## src/rtl/sha256_padder.sv

```systemverilog
// SHA-256 message padder: packs a byte stream into 512-bit blocks, appends the
// 0x80 marker, zero fill and the 64-bit big-endian bit length, and presents each
// block to the hash core through a valid/ready handshake.
//
//   state | meaning
//   ------+--------------------------------------------------------------
//   FILL  | accepting message bytes into the block buffer
//   PAD   | one cycle: place 0x80 at ptr, zero the tail, add length if it fits
//   LEN   | one cycle: build a length-only block (zeros + bit length)
//   EMIT  | block presented on blk_data; waits for blk_ready
module sha256_padder #(
  parameter int LEN_W = 64
) (
  input  logic         clk,
  input  logic         reset,
  input  logic         in_valid,
  input  logic [7:0]   in_data,
  input  logic         in_last,
  input  logic         in_empty,
  output logic         in_ready,
  output logic         blk_valid,
  output logic [511:0] blk_data,
  output logic         blk_last,
  input  logic         blk_ready
);

  localparam int CNT_W = LEN_W - 3;

  typedef enum logic [1:0] {
    FILL = 2'd0,
    PAD  = 2'd1,
    LEN  = 2'd2,
    EMIT = 2'd3
  } state_t;

  state_t state, state_nxt;

  // ptr counts 0..64 so it needs one bit more than a byte index
  logic [6:0]       ptr, ptr_nxt;
  logic [CNT_W-1:0] count, count_nxt;
  logic             pend_pad, pend_pad_nxt;
  logic             pend_len, pend_len_nxt;
  logic [511:0]     blk_buf, blk_buf_nxt;
  logic             last_q, last_nxt;
  logic             accept;
  logic             has_byte;
  logic [63:0]      bit_len;

  assign in_ready  = (state == FILL) && !reset;
  assign blk_valid = (state == EMIT);
  assign blk_data  = blk_buf;
  assign blk_last  = last_q;

  assign accept = in_valid && in_ready;
  // an empty beat never carries a byte, whether or not it is the last one
  assign has_byte = !in_empty;
  // byte count shifted to bits; wraps naturally with the counter width
  assign bit_len = 64'({count, 3'b000});

  // FSM state register
  always_ff @(posedge clk or posedge reset) begin
    if (reset) begin
      state <= FILL;
    end else begin
      state <= state_nxt;
    end
  end

  // Datapath registers: buffer, pointer, byte count and pending follow-on flags
  always_ff @(posedge clk or posedge reset) begin
    if (reset) begin
      ptr      <= '0;
      count    <= '0;
      pend_pad <= 1'b0;
      pend_len <= 1'b0;
      blk_buf  <= '0;
      last_q   <= 1'b0;
    end else begin
      ptr      <= ptr_nxt;
      count    <= count_nxt;
      pend_pad <= pend_pad_nxt;
      pend_len <= pend_len_nxt;
      blk_buf  <= blk_buf_nxt;
      last_q   <= last_nxt;
    end
  end

  // Next-state and datapath update logic
  always_comb begin
    state_nxt    = state;
    ptr_nxt      = ptr;
    count_nxt    = count;
    pend_pad_nxt = pend_pad;
    pend_len_nxt = pend_len;
    blk_buf_nxt  = blk_buf;
    last_nxt     = last_q;

    case (state)
      FILL: begin
        if (accept) begin
          if (has_byte) begin
            for (int i = 0; i < 64; i++) begin
              if (7'(i) == ptr) blk_buf_nxt[511-8*i -: 8] = in_data;
            end
            ptr_nxt   = ptr + 7'd1;
            count_nxt = count + CNT_W'(1);
          end
          if (has_byte && (ptr == 7'd63)) begin
            // block full; a final byte here still owes a padding block
            state_nxt    = EMIT;
            last_nxt     = 1'b0;
            pend_pad_nxt = in_last;
          end else if (in_last) begin
            state_nxt = PAD;
          end
        end
      end

      PAD: begin
        for (int i = 0; i < 64; i++) begin
          if (7'(i) == ptr) begin
            blk_buf_nxt[511-8*i -: 8] = 8'h80;
          end else if (7'(i) > ptr) begin
            blk_buf_nxt[511-8*i -: 8] = 8'h00;
          end
        end
        if (ptr <= 7'd55) begin
          blk_buf_nxt[63:0] = bit_len;
          last_nxt          = 1'b1;
        end else begin
          // marker landed in the last 8 bytes: length goes in an extra block
          last_nxt     = 1'b0;
          pend_len_nxt = 1'b1;
        end
        state_nxt = EMIT;
      end

      LEN: begin
        blk_buf_nxt = {448'd0, bit_len};
        last_nxt    = 1'b1;
        state_nxt   = EMIT;
      end

      EMIT: begin
        if (blk_ready) begin
          if (pend_pad) begin
            pend_pad_nxt = 1'b0;
            ptr_nxt      = '0;
            state_nxt    = PAD;
          end else if (pend_len) begin
            pend_len_nxt = 1'b0;
            state_nxt    = LEN;
          end else begin
            ptr_nxt     = '0;
            blk_buf_nxt = '0;
            state_nxt   = FILL;
            if (last_q) count_nxt = '0;
          end
        end
      end

      default: state_nxt = FILL;
    endcase
  end

endmodule

```

## config.mk

```make
export PLATFORM = ihp-sg13g2
export DESIGN_NAME = sha256_padder
export DESIGN_NICKNAME = d
export VERILOG_FILES = /design/src/rtl/sha256_padder.sv
export SDC_FILE = /design/constraint.sdc
export NUM_CORES = 1
export LEC_CHECK = 0
export BUFFER_PORTS_ARGS = -buffer_cell sg13g2_buf_2
export CORE_ASPECT_RATIO = 0.5
export CORE_UTILIZATION = 30
export DETAILED_ROUTE_END_ITERATION = 8
export PLACE_DENSITY = 0.46
export SLEW_MARGIN = 25
export SYNTH_ARGS = -nofsm -noshare
export SYNTH_HDL_FRONTEND = slang
export SYNTH_SLANG_ARGS = --single-unit
export TNS_END_PERCENT = 100
```

## constraint.sdc

```tcl
create_clock -name clk -period 31.3 [get_ports clk]
set_clock_uncertainty 0.1 [all_clocks]
set_input_delay 1.565 -clock clk [delete_from_list [all_inputs] [get_ports clk]]
set_output_delay 1.565 -clock clk [all_outputs]
set_load 0.03 [all_outputs]
```

==> reports/metrics.yaml, run 1 <==
final_area_sq_um: 57100
synth_top_area_cell: "dfrbpq_1"
antenna_found_initial: 0
grt_max_degree: 17
slew_headroom_pct: 36.2
diodes: 0
clockBufferDepth: 3
cp-start-kind: "input port"
fin_hold_ws_ns: 0.199
hold_buffers: 0
tightest_slew_ns: 1.60
drive_above_1_share_pct: 22.9
cpLargestDelayFamily: "simple AND/OR/NAND/NOR gates"
wl_mm: 143
timing.rr.start: "ptr[2]"
syn_area_sq_um: 49400
power-per-cell-area_nw_per_um2: 57.3
htreeDepth: 4
dp_slack_ns: 26.86
hold_path.class: "register to register"
ff2ff_path_depth: 7
viasPerCell: 6.84
vias: 19331
hold_viol: 0
drv_fanout: 1
synth_cell_type_count: 37
timing.rr.end: "blk_data[149]"
syn_to_final_growth_pct: 15.6
rows: 75
drt-initial-drc-count: 1297
syn_inst: 2250
core-area_sq_um: 162000
die_x_um: 609
hpwl_mm: 113
synthFlopType: "dfrbpq_1"
nets: 2835
cp_max_fo: 8
cts_buffers: 91
syn_nets: 2264
ys_ff_latch: 585
min_path_cells: 2
clk_pin_slew_worst_paths_ns: 0.03
clkLatencyLatePin_ns: 0.34
cts_tree: "built"
worstPathRequired_ns: 31.41
syn_area_per_cell_sq_um: 21.9
synth_area_leaders: "dfrbpq_1 58%, mux2_1 18%, o21ai_1 3.1%"
grt_pass1_wl_mm: 194
path_buf_inv: 1
wl_per_cell_um: 50.6
cts.sinks: 585
outcome: "complete, but fails checks"
r2r_slack_ns: 28.31
yosysWarnings: 1
end_kind: "register"
ant_nets: 0
grtUsageTotal_pct: 9.10
path_cells: "buf_2 > nand2b_1 > o21ai_1 > nand3_1 > nor4_1 > mux2_1"
critical_path_class: "input port to register"
hold_start: "blk_data[312]"
rsz0062_at_grt: "false"
dr.pass1.iters: 5
die_h_um: 322
finalSetupViolations: 0
grt-ovfl-total: 0
postCtsSetupRepairBufs: 0
start_util_pct: 30.4
port_buffers: 528
cts_resized: 0
cp_data_arrival_time_ns: 4.15
worstHoldEndpoint: "blk_data[312]"
clock_tree.root_cell: "buf_16"
synth-seq-area-share_pct: 58.0
grt_pass1_vias: 20219
ios: 529
drv_cap: 0
drv_slew: 0
cp_slowest_stage_delay_ns: 1.30
place_congestion: 0.484
p_leak_uw: 6.98
crit_path_top_delay_cell: "nor4_1"
fin_util_pct: 35.1
taps: 0
period_needed_ns: 4.03
drc: 0
yosys.area.top_type_share_pct: 58.0
fillCellCount: 10085
failed_checks: "max-fanout violations"
fmax_mhz: 248
place_area_sq_um: 52600
layout_setup_ws_ns: 27.27
ir_drop_mv: 0.790
final.setup.tns_ns: 0
die_area_sq_um: 196000
finalCritPeriodShare_pct: 12.9
worst max-delay path by stage:
stage | startpoint | endpoint | slack [ns] | cells past startpoint
final | reset | blk_data[149] | 27.27 | 6
after global routing | reset | blk_data[146] | 27.12 | 6
after CTS | reset | blk_data[145] | 27.29 | 6
after detailed placement | reset | blk_data[144] | 26.86 | 6
after global placement | reset | blk_data[144] | 26.90 | 6
after floorplan | reset | blk_data[0] | 19.61 | 1
per-layer routing:
layer	GRT usage (%)	vias up	wire length, um
Metal1	-	9407	-
Metal2	24.2	9498	84100
Metal3	13.2	394	55800
Metal4	0.155	32	2880
Metal5	0	-	194
flip-flops by register name, summed over array words and instances (netlist names):
| name | count |
|---|---|
| blk_data | 512 |
| blk_last | 1 |
| count | 61 |
| pend_len | 1 |
| pend_pad | 1 |
| ptr | 7 |
| state | 2 |
layout by cell type (no fill, tap or decap), drive strengths merged:
master  count
o21ai     170
or3        21
a221oi     13
and3       14
a21oi      63
dfrbpq    585
xor2       12
inv        40
nand4      47
buf       880
or2        19
a22oi      11
nand2      82
or4         2
xnor2       3
and2       30
nor2       94
nor4       27
nand3      57
nor2b      11
mux2      500
and4        9
nand2b     23
nor3       33
a21o       75
nand3b      6
per-stage QoR:
step           cells  total power, uW
4_1_cts         2827             3300
3_5_place_dp    2728             2610
3_3_place_gp    2728             2600
2_1_floorplan   2250             2250
6_report        2827             3270
5_1_grt         2827             3400
where the power goes:
part           total, uW  internal, uW  switching [uW]
registers           1410          1310            95.6
logic               1170           510             655
clock network        697           455             236
total               3270          2280             987
layout make-up:
cell class	count	area [sq um]	share of cell area (%)
sequential	585	28700	50.2
inverter	39	216	0.378
multi-input combinational	1322	17100	30.0
clock inverter	1	5.44	0.00953
clock buffer	98	4450	7.79
timing repair buffer	782	6630	11.6
synthesized netlist by cell type (all sizes together), types with 33 or more instances:
cell type and instances:
nand3 57, nor2 94, a21oi 63, buf 304, mux2 500, nand4 47, nand2 82, nor3 33
inv 39, a21o 75, dfrbpq 585, o21ai 170
cell families (layout without fill, tap and decap cells):
logic type	Yosys count	after routing	share of synthesized area [%]
DFF	585	585	58.0
and+or+nand+nor	475	475	9.03
AOI/OAI and AO/OA	332	332	6.86
muxes	500	500	18.4
buffers and inverters	343	920	7.25
xor gates and xnor gates	15	15	0.441
worst register-to-register path, delay by kind of cell, from the launching register on:
kind,cells,stage delay (ns)
compound gates,1,0.09
flops,1,0.25
mux,1,0.37
simple gates,3,1.60
buf+inv,2,0.47
(Power assumes the default switching activity.)
==> run 2, diff against run 1 <==
Clock period 31.3 ns to 3.9 ns, I/O delays scaled along.
==> run 2 against run 1 <==
Effect of this change:
- the run still ends with max-fanout violations unresolved
- largest power group unchanged
- sequential share of layout area down 0.23 points
- critical path depth increased by 3
- non-clock buffer count grew 30
- total power rose to 8.0 times the previous value
- final area is 0.46% higher
- critical endpoint is now blk_data[34]
- flip-flop and latch count did not move
- global-route usage barely moved
- critical path type is now register to register
- cell count up 1.1%
==> reports/metrics.yaml, run 2 (synthesis gave the netlist of run 1 again) <==
wl_per_cell_um: 49.9  # -1.2%
grt_pass1_vias: 20488  # +1.3%
period_needed_ns: 2.65
die_area_sq_um: 196000  # unchanged
cp_max_fo: 8  # unchanged
timing.rr.end: "blk_data[34]"
ff2ff_path_depth: 9  # +2
drc: 0  # unchanged
start_util_pct: 30.4  # unchanged
timing.rr.start: "state[0]"
die_x_um: 609  # unchanged
cts_tree: "built"
ir_drop_mv: 5.68  # +620%
diodes: 0  # unchanged
slew_headroom_pct: 62.2  # +26 points
drive_above_1_share_pct: 22.8  # -0.030 points
fin_util_pct: 35.3  # +0.16 points
crit_path_top_delay_cell: "a221oi_1"
critical_path_class: "register to register"
finalSetupViolations: 0  # unchanged
dr.pass1.iters: 5  # unchanged
wl_metal4_mm: 3.86  # +34%
cp_slowest_stage_delay_ns: 0.57  # -0.73 ns
fmax_mhz: 377
cp_data_arrival_time_ns: 2.77  # -1.38 ns
drt-metal2-wl_mm: 83.2  # -1.0%
swShare_pct: 30.4  # +0.27 points
nets: 2865  # +1.1%
p_leak_uw: 6.95  # -0.51%
grt-ovfl-total: 0  # unchanged
p_clk_share_pct: 21.2  # about the same
syn_to_final_growth_pct: 16.2
largest_register_ffs: 512  # unchanged
cpMostUsedCell: "buf_1"
routed-wl-metal3_mm: 55.4  # -0.67%
cts_buffers: 91  # unchanged
final_common_cell: "dfrbpq_1"
failed_checks: "max-fanout violations"
multi_input_area_sq_um: 17100  # unchanged
cpLargestDelayFamily: "buffers and inverters"
hold_viol: 0  # unchanged
clk_pin_slew_worst_paths_ns: 0.03  # about the same
outcome: "complete, but fails checks"
path_cells: "buf_1 > nor2_2 > o21ai_1 > buf_1 > nand3_1 > buf_1 > buf_1 > a221oi_1 > mux2_1"
hold_path.class: "input port to register"
port_buffers: 528  # unchanged
antenna_found_initial: 0  # unchanged
drv_slew: 0  # unchanged
ios: 529  # unchanged
drt-initial-drc-count: 1233  # -4.9%
place_congestion: 0.478  # -1.2%
htreeDepth: 4  # unchanged
viasPerCell: 6.80  # -0.50%
finalCritPeriodShare_pct: 68.0
p_seq_share_pct: 43.2  # about the same
cts.sinks: 585  # unchanged
wl_mm: 143  # -0.20%
path_buf_inv: 4  # +3
startpoint: "state[0]"
grt_max_degree: 17  # unchanged
worstHoldEndpoint: "state[0]"
clockBufferDepth: 3  # unchanged
ff_latch_area_sq_um: 28700  # unchanged
rows: 75  # unchanged
p_sw_uw: 7970  # +710%
die_h_um: 322  # unchanged
ant_nets: 0  # unchanged
combPwrFrac_pct: 35.6  # about the same
drv_fanout: 1  # unchanged
hpwl_mm: 113  # +0.11%
grt_pass1_wl_mm: 195  # +0.42%
worstPathRequired_ns: 4.02  # -27.39 ns
drv_cap: 0  # unchanged
tightest_slew_ns: 0.947  # -0.654 ns
vias: 19438  # +0.55%
clock_tree.root_cell: "buf_16"
final.setup.tns_ns: 0  # unchanged
fillCellCount: 10133  # +0.48%
rsz0062_at_grt: "false"
r2r_slack_ns: 1.25  # -27.06 ns
hold_start: "in_last"
most-common-layout-cells: "585 x dfrbpq_1, 532 x buf_2, 500 x mux2_1, 276 x buf_1, 170 x o21ai_1"
power-per-cell-area_nw_per_um2: 457  # +700%
end_kind: "register"
cts_resized: 0  # unchanged
grtUsageTotal_pct: 9.12  # +0.020 points
core-area_sq_um: 162000  # unchanged
taps: 0  # unchanged
internal_power_uw: 18200  # +700%
clkLatencyLatePin_ns: 0.34  # about the same
cp-start-kind: "register"
min_path_cells: 5  # +3
## run 2: cell types whose count changed in the layout (fill, tap and decap cells not counted)
| cell | previous run | this run |
|---|---|---|
| inv_1 | 38 | 37 |
| buf_2 | 528 | 532 |
| buf_1 | 254 | 276 |
| buf_4 | 0 | 1 |
| dlygate4sd3_1 | 0 | 3 |
| inv_4 | 0 | 1 |
## run 2: area by class of cell
class                           count  area share [%]
Inverter                           39           0.386
Multi-Input combinational cell   1322            29.9
Clock inverter                      1         0.00949
Clock buffer                       98            7.75
Sequential cell                   585            50.0
Timing Repair Buffer              812            12.0
## run 2: power by group through the flow
stage / registers (uW) / logic, uW / clock network, uW
5_1_grt: 11500 / 10000 / 5830
3_5_place_dp: 11400 / 9500 / 0
3_3_place_gp: 11400 / 9490 / 0
2_1_floorplan: 12500 / 5370 / 0
4_1_cts: 11300 / 9480 / 5600
6_report: 11300 / 9310 / 5550
## run 2: repair_timing
item | 4_1_cts | 5_1_grt
setup buffers | 0 | 0
hold buffers | 3 | 0
endpoints found under the hold margin | 2 | 0
## run 2: through the flow
step	hold WS (ns)	setup WS (ns)	total power [uW]	std cells	cell area (sq um)
after global placement	0.200	1.26	20900	2755	52900
after floorplan	0.180	0.895	17900	2250	49400
after global routing	0.0139	1.09	27300	2857	57400
after detailed placement	0.203	1.19	20900	2755	52900
final	0.0952	1.25	26200	2857	57400
after CTS	0.00473	1.27	26400	2857	57400
## run 2: layer usage
metal   GRT usage, %  part of all wire, %  up-vias
Metal1             -                    -     9466
Metal2          24.3                   58     9515
Metal3          13.2                   39      436
Metal4         0.159                  2.7       21
Metal5             0                 0.11        -
## run 2: how the worst max path moves through the flow
stage / endpoint / slack [ns] / cells after the start
6_report: blk_data[34] / 1.25 / 9
3_5_place_dp: blk_data[34] / 1.19 / 9
4_1_cts: blk_data[230] / 1.27 / 6
3_3_place_gp: blk_data[37] / 1.26 / 9
2_1_floorplan: blk_data[0] / 0.90 / 1
5_1_grt: blk_data[35] / 1.09 / 9
## run 2: worst min-delay path, delay by kind of cell
family          cells  cell delay (ns)
compound gates      2             0.16
buf+inv             2             0.09
simple gates        1             0.05
